`config.mk`:
```
export PLATFORM = ihp-sg13g2
export DESIGN_NAME = psmac_digit_seq
export DESIGN_NICKNAME = d
export VERILOG_FILES = /design/src/rtl/psmac_pkg.sv /design/src/rtl/rcbb.sv /design/src/rtl/psmac_digit_seq.sv
export SDC_FILE = /design/constraint.sdc
export NUM_CORES = 1
export LEC_CHECK = 0
export BUFFER_PORTS_ARGS = -buffer_cell sg13g2_buf_2
export CAP_MARGIN = 5
export CELL_PAD_IN_SITES_DETAIL_PLACEMENT = 1
export CELL_PAD_IN_SITES_GLOBAL_PLACEMENT = 1
export CORE_ASPECT_RATIO = 1.25
export CORE_MARGIN = 20
export CORE_UTILIZATION = 52
export CTS_BUF_LIST = sg13g2_buf_4 sg13g2_buf_8 sg13g2_buf_16
export CTS_CLUSTER_DIAMETER = 120
export DETAILED_ROUTE_END_ITERATION = 10
export PLACE_DENSITY_LB_ADDON = 0.1
export RECOVER_POWER = 25
export SLEW_MARGIN = 20
export SYNTH_ARGS = -nofsm -noshare
export SYNTH_HDL_FRONTEND = slang
export SYNTH_HIERARCHICAL = 1
export SYNTH_SLANG_ARGS = --single-unit
```
`constraint.sdc`:
```
create_clock -name clk -period 7.4 [get_ports clk]
set_input_delay 1.11 -clock clk [delete_from_list [all_inputs] [get_ports clk]]
set_output_delay 1.11 -clock clk [all_outputs]
set_load 0.005 [all_outputs]
```
`src/rtl/psmac_pkg.sv`:
```
// rtl/psmac_pkg.sv - shared constants and helpers for the PSMAC digit sequencer
package psmac_pkg;

  localparam int OPW  = 8;
  localparam int ACCW = 24;

  localparam logic [1:0] PREC_2B = 2'b00;
  localparam logic [1:0] PREC_4B = 2'b01;
  localparam logic [1:0] PREC_8B = 2'b10;

  localparam logic [1:0] ST_IDLE = 2'd0;
  localparam logic [1:0] ST_MUL  = 2'd1;
  localparam logic [1:0] ST_DONE = 2'd2;

  // Number of 2-bit digits per operand; the unused encoding 2'b11 behaves as 8-bit.
  function automatic logic [2:0] prec_digits(input logic [1:0] prec);
    case (prec)
      PREC_2B: prec_digits = 3'd1;
      PREC_4B: prec_digits = 3'd2;
      default: prec_digits = 3'd4;
    endcase
  endfunction

endpackage

```
`src/rtl/rcbb.sv`:
```
// rtl/rcbb.sv - 2x2 signed/unsigned block multiplier producing a 5-bit two's-complement product
module rcbb (
  input  logic [1:0] md,
  input  logic [1:0] mr,
  input  logic       sx,
  input  logic       sy,
  output logic [4:0] p
);

  logic signed [2:0] x;
  logic signed [2:0] y;
  logic signed [5:0] prod;

  // A signed digit gets its top bit replicated; an unsigned one gets a zero.
  assign x    = {sx & md[1], md};
  assign y    = {sy & mr[1], mr};
  assign prod = x * y;
  assign p    = prod[4:0];

endmodule

```
`src/rtl/psmac_digit_seq.sv`:
```
// rtl/psmac_digit_seq.sv - digit-serial precision-scalable multiply-accumulate sequencer
module psmac_digit_seq
  import psmac_pkg::*;
#(
  parameter int OPW  = 8,
  parameter int ACCW = 24
) (
  input  logic            clk,
  input  logic            rst_n,
  input  logic            in_valid,
  output logic            in_ready,
  input  logic [1:0]      prec,
  input  logic [OPW-1:0]  a,
  input  logic [OPW-1:0]  b,
  input  logic            sa,
  input  logic            sb,
  input  logic            acc_clr,
  output logic            out_valid,
  input  logic            out_ready,
  output logic [ACCW-1:0] out_acc
);

  logic [1:0]      state;
  logic [OPW-1:0]  a_q;
  logic [OPW-1:0]  b_q;
  logic            sa_q;
  logic            sb_q;
  logic [2:0]      n_q;
  logic [1:0]      i_q;
  logic [1:0]      j_q;
  logic [ACCW-1:0] acc_q;

  logic [2:0]      n_m1;
  logic            i_last;
  logic            j_last;
  logic [1:0]      md;
  logic [1:0]      mr;
  logic [4:0]      p;
  logic [3:0]      shamt;
  logic [ACCW-1:0] p_ext;
  logic [ACCW-1:0] sum;

  assign in_ready  = (state == ST_IDLE);
  assign out_valid = (state == ST_DONE);

  assign n_m1   = n_q - 3'd1;
  assign i_last = ({1'b0, i_q} == n_m1);
  assign j_last = ({1'b0, j_q} == n_m1);

  assign md = a_q[{i_q, 1'b0} +: 2];
  assign mr = b_q[{j_q, 1'b0} +: 2];

  rcbb u_bb (
    .md (md),
    .mr (mr),
    .sx (sa_q & i_last),
    .sy (sb_q & j_last),
    .p  (p)
  );

  // Partial product weight is 4^(i+j).
  assign shamt = {1'b0, i_q, 1'b0} + {1'b0, j_q, 1'b0};
  assign p_ext = {{(ACCW-5){p[4]}}, p};
  assign sum   = acc_q + (p_ext << shamt);

  always_ff @(posedge clk or negedge rst_n) begin
    if (!rst_n) begin
      state   <= ST_IDLE;
      a_q     <= '0;
      b_q     <= '0;
      sa_q    <= 1'b0;
      sb_q    <= 1'b0;
      n_q     <= 3'd1;
      i_q     <= 2'd0;
      j_q     <= 2'd0;
      acc_q   <= '0;
      out_acc <= '0;
    end else begin
      case (state)
        ST_IDLE: begin
          if (in_valid) begin
            a_q   <= a;
            b_q   <= b;
            sa_q  <= sa;
            sb_q  <= sb;
            n_q   <= prec_digits(prec);
            i_q   <= 2'd0;
            j_q   <= 2'd0;
            acc_q <= acc_clr ? '0 : acc_q;
            state <= ST_MUL;
          end
        end
        ST_MUL: begin
          acc_q <= sum;
          if (j_last) begin
            j_q <= 2'd0;
            if (i_last) begin
              out_acc <= sum;
              state   <= ST_DONE;
            end else begin
              i_q <= i_q + 2'd1;
            end
          end else begin
            j_q <= j_q + 2'd1;
          end
        end
        ST_DONE: begin
          if (out_ready) state <= ST_IDLE;
        end
        default: state <= ST_IDLE;
      endcase
    end
  end

endmodule

```
==> summary.txt, run 1 <==
Run status
  – Status: finished with violations
  – Failing checks: max-fanout violations

Power and ir drop
  – Maximum VDD drop: 2430 uV
  – P_leak: 435 nW
  – Overall Power: 0.00234 W
  – Power per cell area: 220 nW/um^2

Cells and area
  – Leading cell type in the layout, fill and taps excluded: o21ai_1
  – FILL cells: 1187
  – Multi-input logic area: 5210 sq um
  – Fin area: 10600 sq um
  – Share of cells above drive strength 1: 10.6%
  – Storage element area: 3670 sq um
  – Fin nets: 727
  – Most frequent cells in the layout: 88 x o21ai_1, 80 x nand2_1, 75 x dfrbpq_1
  – # diodes: 0
  – Area Overhead vs Synth: 12.4%

Floorplanning
  – Die Area: 30600 sq um
  – Ports: 51
  – FP Rows: 39
  – Width of the die: 161 um
  – Well-tap cell count: 0
  – Initial Util: 53.4%
  – Core box area: 17700 sq um
  – Chip height: 191 um

STA
  – Fin crit share: 53.9%
  – Final Setup Violations: 0
  – Worst slew pin tran: 0.444 ns
  – Final setup TNS: 0 ns
  – Max-fanout violation count: 1
  – Final Hold Viols: 0
  – Final Max Slew Viols: 0
  – Fin Clk Skew: 0.0222 ns
  – Unrepaired setup endpoints after global routing: no
  – Fmax achieved: 251 MHz
  – Max_slew headroom: 82.3%
  – Fin crit period: 3.99 ns

Drt
  – Via Count: 4770
  – Final ANT Viol Nets: 0
  – Initial DRC count: 240
  – DRC Markers: 0
  – Drt wl/cell: 29.4 um
  – Drt total wl: 20700 um
  – Router iterations before antenna repair: 4
  – Via density per instance: 6.77

Yosys
  – Mapped Area: 9440 sq um
  – Cells after Synth: 631
  – Syn_nets: 656
  – XOR/XNOR Fraction of Synth Area: 6.77%
  – Fraction of the mapped netlist area in simple logic gates: 20.8%
  – Register bit total from synthesis: 75
  – Share of the yosys chip area belonging to registers: 38.9%
  – Yosys warnings: 4
  – Compound-cell area share of the yosys netlist: 17.8%
  – Mean post-synth cell area: 15.0 sq um
  – Largest family of logic cells by synthesized area: simple AND/OR/NAND/NOR gates
  – Mux cell area share after synthesis: 9.76%
  – Synth unique cells: 34

Clocking
  – Hold Buf Count CTS: 0
  – Worst-case clock buffer depth: 2
  – CTS tree: done
  – Cts bufs inserted: 17
  – Worst-Skew Late Latency: 0.31 ns
  – CTS Sinks: 75
  – CTS clk-pin slew, worst paths: 0.03 ns
  – Number of gates resized after cts: 0
  – Root buf cell: buf_8
  – Post-CTS Setup Inserts: 0
  – H-tree Lvls: 4

Place
  – Gpl congestion: 0.515
  – Post-DP HPWL: 16100 um
  – Placed instance area: 9840 sq um
  – Port buffer count: 50

Critical path
  – CP max stage cell: o21ai_1
  – Critical Path AT: 4.17 ns
  – CP startpoint kind: register
  – Reg2Reg Depth: 22
  – Delay of the slowest cell on the worst path: 0.37 ns
  – CP Capture Type: register
  – Crit path max fanout: 7
  – Critical path type: reg -> reg
  – Reg2reg start: n_q[2]$_DFFE_PN0P_
  – CP startpoint: n_q[2]$_DFFE_PN0P_
  – Worst R2R Setup Slack: 3.41 ns
  – Critical path endpoint: acc_q[16]$_DFFE_PN0P_
  – Top cell by count, worst path: o21ai_1
  – CP cell instances: nor2b_1, nand2_1, o21ai_1, nand3_1, o21ai_1, and2_1, nand2_1, a21oi_1, nor2_1, o21ai_1, inv_1, nor2_2, a221oi_1, a221oi_1, xor2_1, nand4_1, a221oi_1, nor3_1, o21ai_1, xnor2_1, o21ai_1, mux2_1
  – CP Data Required Time: 7.59 ns
  – Reg2reg end: acc_q[16]$_DFFE_PN0P_

Global route
  – Antenna violations before repair: 0
  – Grt total ovfl: 0
  – Largest net degree at the start of global routing: 17
  – Vias in the first global route: 4899
  – Gr usage total: 9.27%
  – First-pass GRT wire length: 32900 um

Run
  – Max cap viols: 0

Hold path
  – Hold Crit Class: reg -> reg
==> logic make-up (layout without fill, tap and decap cells) <==
kind of cell	after synthesis	in the layout
mux	46	46
compound gates	167	167
flops	75	75
xor+xnor	44	44
buf+inv	73	147
simple gates	226	226
==> per-stage QoR <==
| stage | worst slack (ns) | hold WS (ns) | util [%] | cells |
|---|---|---|---|---|
| 5_1_grt | 3.04 | 0.298 | 60.0 | 705 |
| 3_5_place_dp | 3.53 | 0.275 | 55.6 | 683 |
| 4_1_cts | 3.47 | 0.283 | 60.0 | 705 |
| 3_3_place_gp | 3.75 | 0.271 | 55.6 | 683 |
| 6_report | 3.41 | 0.281 | 60.0 | 705 |
| 2_1_floorplan | 4.24 | 0.270 | - | 631 |
==> cells in the mapped netlist <==
cell type / count / area, sq um
a21o_1: 17 / 216
a21oi_1: 31 / 281
a221oi_1: 14 / 203
a22oi_1: 17 / 184
and2_1: 18 / 163
and3_1: 5 / 63.5
and4_1: 1 / 14.5
buf_1: 33 / 240
buf_2: 9 / 81.6
buf_4: 5 / 72.6
buf_8: 1 / 23.6
dfrbpq_1: 75 / 3670
inv_1: 23 / 125
inv_2: 2 / 14.5
mux2_1: 38 / 689
mux2_2: 4 / 79.8
mux4_1: 4 / 152
nand2_1: 80 / 581
nand2_2: 1 / 10.9
nand2b_1: 18 / 163
nand3_1: 17 / 154
nand3b_1: 5 / 63.5
nand4_1: 6 / 65.3
nor2_1: 23 / 167
nor2_2: 2 / 21.8
nor2b_1: 14 / 127
nor3_1: 16 / 145
nor4_1: 1 / 10.9
nor4_2: 1 / 21.8
o21ai_1: 88 / 798
or2_1: 10 / 90.7
or3_1: 8 / 102
xnor2_1: 30 / 435
xor2_1: 14 / 203
==> layout make-up <==
| class | instances | share of cell area, % |
|---|---|---|
| Clock inverter | 5 | 0.256 |
| Inverter | 25 | 1.32 |
| Multi-Input combinational cell | 483 | 49.1 |
| Clock buffer | 17 | 7.06 |
| Sequential cell | 75 | 34.6 |
| Timing Repair Buffer | 100 | 7.66 |
==> sequential cells by signal, indices dropped and copies added, names as in the netlist <==
| signal | count |
|---|---|
| a_q | 8 |
| acc_q | 24 |
| b_q | 8 |
| i_q | 2 |
| j_q | 2 |
| n_q | 3 |
| out_acc | 24 |
| sa_q | 1 |
| sb_q | 1 |
| state | 2 |
==> layer usage <==
| metal | wire (um) | part of all wire [%] | GRT usage [%] | vias up |
|---|---|---|---|---|
| Metal1 | - | - | - | 2398 |
| Metal2 | 11900 | 58 | 25.7 | 2260 |
| Metal3 | 8210 | 40 | 12.8 | 112 |
| Metal4 | 598 | 2.9 | 0.238 | 0 |
| Metal5 | 0 | 0 | 0 | - |
==> report_power, final <==
group	switching [W]	internal (W)
combinational	0.000573	0.000418
sequential	0.0000948	0.000785
clock	0.000140	0.000325
==> worst min-delay path by stage <==
stage / from / slack [ns] / cells past startpoint / to
after floorplan: out_acc[18]$_DFFE_PN0P_ / 0.27 / 2 / out_acc[18]$_DFFE_PN0P_
after global placement: out_acc[15]$_DFFE_PN0P_ / 0.27 / 2 / out_acc[15]$_DFFE_PN0P_
after detailed placement: out_acc[10]$_DFFE_PN0P_ / 0.28 / 2 / out_acc[10]$_DFFE_PN0P_
after CTS: out_acc[10]$_DFFE_PN0P_ / 0.28 / 2 / out_acc[10]$_DFFE_PN0P_
after global routing: out_acc[11]$_DFFE_PN0P_ / 0.30 / 2 / out_acc[11]$_DFFE_PN0P_
final: out_acc[13]$_DFFE_PN0P_ / 0.28 / 2 / out_acc[13]$_DFFE_PN0P_
==> worst max-delay path: cells and delay by family, from the launching register on <==
family,cells,cell delay (ns)
DFF,1,0.22
buffers and inverters,1,0.22
muxes,1,0.13
AOI/OAI and AO/OA,9,1.55
and+or+nand+nor,9,1.08
xor gates and xnor gates,2,0.66
(Power assumes the default switching activity.)
==> run 2, diff against run 1 <==
--- a/config.mk
+++ b/config.mk
@@ -11,7 +11,7 @@
 export CELL_PAD_IN_SITES_GLOBAL_PLACEMENT = 1
 export CORE_ASPECT_RATIO = 1.25
 export CORE_MARGIN = 20
-export CORE_UTILIZATION = 52
+export CORE_UTILIZATION = 43
 export CTS_BUF_LIST = sg13g2_buf_4 sg13g2_buf_8 sg13g2_buf_16
 export CTS_CLUSTER_DIAMETER = 120
 export DETAILED_ROUTE_END_ITERATION = 10
==> constraint.sdc (replaced) <==
create_clock -name clk -period 3.5 [get_ports clk]
set_input_delay 0.525 -clock clk [delete_from_list [all_inputs] [get_ports clk]]
set_output_delay 0.525 -clock clk [all_outputs]
set_load 0.005 [all_outputs]
==> run 2 against run 1 <==
Effect of this change: cell area up 1.3%; via count down 1.3%; cell count up 2.0%; largest power group unchanged; sequential cell count unchanged; sequential power up 110%; hold slack worse by 0.0015 ns; clock-buffer cell count unchanged; the run still ends with max-fanout violations unresolved; sequential share of layout area down 0.45 points; combinational power up 120%; total power up 110%.
==> summary.txt, run 2 (synthesis gave the netlist of run 1 again) <==
Floorplanning
  – Ports: 51 (unchanged)
  – FP Rows: 43 (+10%)
  – Core box area: 21500 sq um (+21%)
  – Initial Util: 44.0% (-9.4 points)
  – Width of the die: 173 um (+7.5%)
  – Well-tap cell count: 0 (unchanged)
  – Chip height: 206 um (+7.9%)
  – Die Area: 35500 sq um (+16%)

Drt
  – Via density per instance: 6.55 (-3.2%)
  – DRC Markers: 0 (unchanged)
  – Drt wl/cell: 28.3 um (-3.7%)
  – Initial DRC count: 312 (+30%)
  – Via Count: 4709 (-1.3%)
  – Drt total wl: 20400 um (-1.8%)
  – Final ANT Viol Nets: 0 (unchanged)
  – Router iterations before antenna repair: 4 (unchanged)

STA
  – Final WS setup: 0.248 ns (-3.16 ns)
  – Worst slew pin tran: 0.457 ns (+0.0123 ns)
  – Fin Clk Skew: 0.0140 ns (-0.00816 ns)
  – Fin crit period: 3.25 ns (-0.737 ns)
  – Max_slew headroom: 81.8% (-0.49 points)
  – Fmax achieved: 308 MHz (+23%)
  – Final Hold Viols: 0 (unchanged)
  – Final Setup Violations: 0 (unchanged)
  – Final Max Slew Viols: 0 (unchanged)
  – Fin crit share: 92.9% (+39 points)
  – Max-fanout violation count: 1 (unchanged)

Critical path
  – Reg2reg end: out_acc[19]$_DFFE_PN0P_
  – Critical Path AT: 3.42 ns (-0.75 ns)
  – CP startpoint: n_q[1]$_DFFE_PN0P_
  – Worst R2R Setup Slack: 0.25 ns (-3.16 ns)
  – CP Capture Type: register
  – CP Data Required Time: 3.67 ns (-3.92 ns)
  – Critical path type: reg -> reg
  – Reg2Reg Depth: 23 (+4.5%)
  – Reg2reg start: n_q[1]$_DFFE_PN0P_
  – CP startpoint kind: register
  – Crit path max fanout: 7 (unchanged)

Run status
  – Failing checks: max-fanout violations
  – Status: finished with violations

Cells and area
  – Final Core Density: 50.1% (-9.9 points)
  – Share of cells above drive strength 1: 12.4% (+1.7 points)
  – # diodes: 0 (unchanged)
  – Area Overhead vs Synth: 13.9%
  – Top flop regs: acc_q: 24 flops, out_acc: 24 flops
  – Leading cell type in the layout, fill and taps excluded: o21ai_1
  – Cell Count, Final, Fillers Out: 719 (+2.0%)
  – Fin nets: 741 (+1.9%)
  – Most frequent cells in the layout: 88 x o21ai_1, 80 x nand2_1, 75 x dfrbpq_1
  – FILL cells: 1506 (+27%)

Hold path
  – Hold Path Origin: out_acc[19]$_DFFE_PN0P_
  – Hold Crit Class: reg -> reg
  – Hold EP: out_acc[19]$_DFFE_PN0P_
  – Hold Path Stages: 2 (unchanged)

Power and ir drop
  – Power per cell area: 463 nW/um^2 (+110%)
  – Clock power frac: 20.0% (about the same)
  – P_leak: 662 nW (+52%)
  – Flop pwr share: 37.1% (-0.5 points)
  – Pint: 0.00327 W (+110%)
  – Switch Pwr: 0.00171 W (+110%)
  – Comb power frac: 42.9% (+0.5 points)
  – Switching Share: 34.4% (-0.22 points)
  – Maximum VDD drop: 5110 uV (+110%)

Global route
  – Antenna violations before repair: 0 (unchanged)
  – Largest net degree at the start of global routing: 17 (unchanged)
  – Gr usage total: 7.93% (-1.3 points)
  – Gr busiest metal: Metal2
  – First-pass GRT wire length: 32100 um (-2.3%)
  – Grt total ovfl: 0 (unchanged)
  – Metal3 Resource Use GR: 11.4% (-1.4 points)
  – GRT Metal2 Usage: 21.3% (-4.4 points)
  – Metal4 Usage GRT: 0% (-0.24 points)
  – Vias in the first global route: 4793 (-2.2%)

Clocking
  – Worst-Skew Late Latency: 0.30 ns (about the same)
  – H-tree Lvls: 4 (unchanged)
  – Worst-case clock buffer depth: 2 (unchanged)
  – Root buf cell: buf_8
  – CTS Sinks: 75 (unchanged)
  – CTS clk-pin slew, worst paths: 0.03 ns (about the same)
  – Cts bufs inserted: 17 (unchanged)
  – CTS tree: done

Place
  – Port buffer count: 50 (unchanged)
  – Place WS: -0.00385 ns (-3.53 ns)
  – Gpl congestion: 0.490 (-4.9%)
  – Inst Count DP: 688 (+0.73%)
  – Post-DP HPWL: 16000 um (-0.34%)

Run
  – Max cap viols: 0 (unchanged)
run 2: cell count changes in the layout (fill, tap and decap cells not counted), moves of 2 or more:
cell,change
and2_1,-2
buf_1,+8
buf_2,+5
and2_2,+2
run 2: final cells by class:
| class | count | area (sq um) | area share (%) |
|---|---|---|---|
| Multi-Input combinational cell | 483 | 5230 | 48.6 |
| Sequential cell | 75 | 3670 | 34.2 |
| Timing Repair Buffer | 114 | 931 | 8.66 |
| Clock buffer | 17 | 749 | 6.97 |
| Inverter | 25 | 142 | 1.32 |
| Clock inverter | 5 | 27.2 | 0.253 |
run 2: per-layer routing:
metal   up-vias  wire length [um]
Metal4        0               542
Metal3       94              8120
Metal1     2428                 -
Metal2     2187             11700
Metal5        -                 0
run 2: worst max-delay path, cell delays in order, from the launching register on:
cell and delay, ns:
dfrbpq_1 0.25, nand2b_1 0.11, o21ai_1 0.12, nand3_1 0.10, o21ai_1 0.08, and2_2 0.18, nand2_1 0.08, a21oi_1 0.11
nor2_1 0.07, o21ai_1 0.11, buf_2 0.12, mux2_1 0.10, mux2_1 0.10, a22oi_1 0.12, a221oi_1 0.20, a221oi_1 0.12
a21o_1 0.17, a221oi_1 0.24, nor3_1 0.10, o21ai_1 0.10, buf_4 0.14, mux2_2 0.20, xnor2_1 0.12, o21ai_1 0.09
run 2: power by group through the flow:
stage                     clock network [W]  logic [W]  registers, W
after global routing                0.00105    0.00237       0.00189
after detailed placement                  0    0.00209       0.00186
after floorplan                           0    0.00163       0.00177
after global placement                    0    0.00204       0.00185
after CTS                           0.00101    0.00210       0.00186
final                              0.000996    0.00214       0.00185
run 2: repair_timing:
action / 4_1_cts / 5_1_grt
hold buffers: 0 / 0
setup buffers: 2 / 7
pin swaps: 1 / 10
endpoints found under the setup margin: 10 / 19
resized for setup: 0 / 10
run 2: worst max-delay path by stage:
stage | slack, ns | end
6_report | 0.25 | out_acc[19]$_DFFE_PN0P_
2_1_floorplan | 0.34 | acc_q[18]$_DFFE_PN0P_
5_1_grt | -0.03 | acc_q[18]$_DFFE_PN0P_
4_1_cts | 0.03 | out_acc[19]$_DFFE_PN0P_
3_5_place_dp | -0.004 | out_acc[19]$_DFFE_PN0P_
3_3_place_gp | 0.06 | out_acc[19]$_DFFE_PN0P_
run 2: through the flow:
stage,hold slack [ns],setup TNS [ns],instance area (sq um),power (W)
2_1_floorplan,0.270,0,9440,0.00340
3_3_place_gp,0.270,0,9880,0.00389
3_5_place_dp,0.277,-0.00385,9880,0.00395
4_1_cts,0.284,0,10700,0.00497
5_1_grt,0.300,-0.0444,10800,0.00531
6_report,0.279,0,10800,0.00498
==> run 3, diff against run 2 <==
--- a/config.mk
+++ b/config.mk
@@ -5,13 +5,14 @@
 export SDC_FILE = /design/constraint.sdc
 export NUM_CORES = 1
 export LEC_CHECK = 0
+export ABC_AREA = 1
 export BUFFER_PORTS_ARGS = -buffer_cell sg13g2_buf_2
 export CAP_MARGIN = 5
 export CELL_PAD_IN_SITES_DETAIL_PLACEMENT = 1
 export CELL_PAD_IN_SITES_GLOBAL_PLACEMENT = 1
 export CORE_ASPECT_RATIO = 1.25
 export CORE_MARGIN = 20
-export CORE_UTILIZATION = 43
+export CORE_UTILIZATION = 42
 export CTS_BUF_LIST = sg13g2_buf_4 sg13g2_buf_8 sg13g2_buf_16
 export CTS_CLUSTER_DIAMETER = 120
 export DETAILED_ROUTE_END_ITERATION = 10
==> run 3 against run 2 <==
Effect of this change: the flow finishes with violations (max-fanout violations, negative setup slack); clock-buffer cell count unchanged; global-route usage down 0.55 points; core utilization up 2.5 points; critical path depth up 13; synthesized cell count down 13%; register-to-register slack worse by 0.31 ns; sequential cell count unchanged; via count down 16%; wire length down 17%; clock skew down 0.0082 ns; cell count down 4.0%.
==> summary.txt, run 3 <==
Cells and area
  – FILL cells: 1315 (-13%)
  – Fin nets: 712 (-3.9%)
  – Leading cell type in the layout, fill and taps excluded: nand2_1
  – Most frequent cells in the layout: 92 x nand2_1, 89 x buf_1, 71 x dfrbpq_1
  – # diodes: 0 (unchanged)
  – Final Core Density: 52.6% (+2.5 points)
  – Share of cells above drive strength 1: 17.4% (+5.0 points)
  – Area Overhead vs Synth: 21.7%
  – Top flop regs: acc_q: 24 flops, out_acc: 24 flops

Global route
  – Antenna violations before repair: 0 (unchanged)
  – Vias in the first global route: 4213 (-12%)
  – Gr usage total: 7.38% (-0.55 points)
  – First-pass GRT wire length: 26700 um (-17%)
  – Largest net degree at the start of global routing: 17 (unchanged)
  – Grt total ovfl: 0 (unchanged)

Critical path
  – Reg2reg end: acc_q[20]$_DFFE_PN0P_
  – Critical path type: reg -> reg
  – Reg2reg start: n_q[1]$_DFFE_PN0P_
  – CP Data Required Time: 3.66 ns (about the same)
  – Top cell by count, worst path: nand2_2
  – Reg2Reg Depth: 36 (+57%)
  – Crit path max fanout: 3 (-4)
  – CP Capture Type: register
  – CP startpoint: n_q[1]$_DFFE_PN0P_
  – Worst R2R Setup Slack: -0.06 ns (-0.31 ns)
  – Delay of the slowest cell on the worst path: 0.20 ns (-0.05 ns)
  – CP max stage cell: dfrbpq_2
  – CP startpoint kind: register
  – Critical path endpoint: acc_q[20]$_DFFE_PN0P_
  – Critical Path AT: 3.73 ns (+0.31 ns)

Yosys
  – Mapped Area: 8060 sq um (-15%)
  – Most common cell in the synthesized netlist: nand2_1
  – Cell taking the most area after synthesis: dfrbpq_1
  – Top FF cell, synth: dfrbpq_1
  – Register bit total from synthesis: 75 (unchanged)
  – Cells after Synth: 548 (-13%)
  – Synth unique cells: 30 (-12%)
  – Yosys warnings: 4 (unchanged)
  – Share of the yosys chip area belonging to registers: 45.6% (+6.7 points)
  – Syn_nets: 573 (-13%)
  – Post-synth top cells: 97 x nand2_1, 75 x dfrbpq_1, 53 x nor2_1
  – Mean post-synth cell area: 14.7 sq um (-1.7%)
  – Yosys top cell area share: 45.6% (+6.7 points)
  – Largest cells by area after synthesis: dfrbpq_1 46%, nand2_1 8.7%, o21ai_1 5.7%

Floorplanning
  – Initial Util: 43.2% (-0.79 points)
  – Width of the die: 164 um (-5.0%)
  – Chip height: 195 um (-5.2%)
  – Core box area: 18700 sq um (-13%)
  – FP Rows: 40 (-7.0%)
  – Well-tap cell count: 0 (unchanged)
  – Die Area: 31900 sq um (-10%)
  – Ports: 51 (unchanged)

Run status
  – Status: finished with violations
  – Failing checks: max-fanout violations, negative setup slack

STA
  – Fin crit share: 102% (+9.0 points)
  – Fmax achieved: 281 MHz (-8.8%)
  – Final Max Slew Viols: 0 (unchanged)
  – Fin Clk Skew: 0.00582 ns (-0.00823 ns)
  – Max-fanout violation count: 1 (unchanged)
  – Unrepaired setup endpoints after global routing: yes
  – Final Hold Viols: 0 (unchanged)
  – Fin crit period: 3.56 ns (+0.313 ns)
  – Max_slew headroom: 82.8% (+0.96 points)
  – Worst slew pin tran: 0.432 ns (-0.0240 ns)
  – Final Setup Violations: 6 (+6)
  – Final WS setup: -0.0650 ns (-0.313 ns)

Drt
  – Final ANT Viol Nets: 0 (unchanged)
  – Highest routed layer: Metal4
  – Wl on Metal2: 9760 um (-17%)
  – Drt wl/cell: 24.3 um (-14%)
  – Via Count: 3942 (-16%)
  – Initial DRC count: 142 (-54%)
  – DRC Markers: 0 (unchanged)
  – Router iterations before antenna repair: 4 (unchanged)
  – Detail Route Metal4 WL: 372 um (-31%)
  – Via density per instance: 5.71 (-13%)
  – Metal3 routed WL: 6670 um (-18%)
  – Drt total wl: 16800 um (-17%)

Place
  – Gpl congestion: 0.521 (+6.4%)
  – Place WS: -0.194 ns (-0.191 ns)
  – Post-DP HPWL: 12700 um (-21%)
  – Port buffer count: 50 (unchanged)

Clocking
  – CTS clk-pin slew, worst paths: 0.03 ns (about the same)
  – Hold Buf Count CTS: 0 (unchanged)
  – H-tree Lvls: 4 (unchanged)
  – CTS Sinks: 75 (unchanged)
  – Root buf cell: buf_8
  – Worst-case clock buffer depth: 2 (unchanged)
  – CTS tree: done
  – Cts bufs inserted: 17 (unchanged)
  – Worst-Skew Late Latency: 0.30 ns (about the same)

Run
  – Max cap viols: 0 (unchanged)

Hold path
  – Hold Path Origin: out_acc[23]$_DFFE_PN0P_
  – Hold Crit Class: reg -> reg
-- run 3: cell count changes after synthesis, moves of 19 or more --
| cell | before | now |
|---|---|---|
| nor2_1 | 23 | 53 |
| buf_1 | 33 | 14 |
| o21ai_1 | 88 | 51 |
| inv_1 | 23 | 48 |
-- run 3: how the worst min path moves through the flow --
stage	to	slack [ns]	depth (start not counted)
5_1_grt	acc_q[9]$_DFFE_PN0P_	0.31	2
6_report	out_acc[23]$_DFFE_PN0P_	0.30	2
2_1_floorplan	acc_q[1]$_DFFE_PN0P_	0.27	2
4_1_cts	out_acc[23]$_DFFE_PN0P_	0.30	2
3_3_place_gp	acc_q[1]$_DFFE_PN0P_	0.28	2
3_5_place_dp	out_acc[23]$_DFFE_PN0P_	0.29	2
-- run 3: area by class of cell --
type	instances	area (sq um)	area share [%]
Multi-Input combinational cell	402	3950	40.3
Sequential cell	75	3680	37.5
Timing Repair Buffer	140	1110	11.3
Clock buffer	17	749	7.64
Inverter	51	292	2.98
Clock inverter	5	27.2	0.277
-- run 3: per-stage QoR --
step | hold WS, ns | setup TNS [ns] | cells | cell area (sq um)
2_1_floorplan | 0.268 | 0 | 548 | 8060
6_report | 0.296 | -0.195 | 690 | 9810
5_1_grt | 0.314 | -4.54 | 690 | 9810
3_3_place_gp | 0.281 | 0 | 636 | 8730
3_5_place_dp | 0.287 | -1.25 | 636 | 8730
4_1_cts | 0.297 | 0 | 689 | 9780
-- run 3: worst max-delay path, delay by kind of cell, from the launching register on --
| family | cells | cell delay (ns) |
|---|---|---|
| AND/OR/NAND/NOR | 19 | 1.42 |
| XOR/XNOR | 5 | 0.78 |
| AO/OA/AOI/OAI | 6 | 0.58 |
| buffers and inverters | 6 | 0.43 |
| flip-flops | 1 | 0.20 |
-- run 3: timing repair --
| action | 4_1_cts | 5_1_grt |
|---|---|---|
| cloned | 0 | 0 |
| gates resized for setup | 17 | 7 |
| pin swaps | 12 | 10 |
| setup endpoints to repair | 10 | 25 |
| setup buffers | 31 | 10 |
-- run 3: kinds of logic (layout without fill, tap and decap cells) --
logic type | count (synthesis) | in the layout | synth area share [%]
muxes | 21 | 21 | 4.73
buffers and inverters | 71 | 213 | 6.08
and+or+nand+nor | 233 | 233 | 23.6
AOI/OAI and AO/OA | 105 | 105 | 12.2
xor gates and xnor gates | 43 | 43 | 7.74
DFF | 75 | 75 | 45.6
-- run 3: per-layer routing --
metal,GRT usage (%),vias to the layer above
Metal1,-,2101
Metal2,19.8,1779
Metal3,10.6,62
Metal4,0,0
Metal5,0,-
Power of run 3 is left out: the tool's default activity adds up to more than one toggle a clock period on the data nets, which glitch-free logic cannot reach.
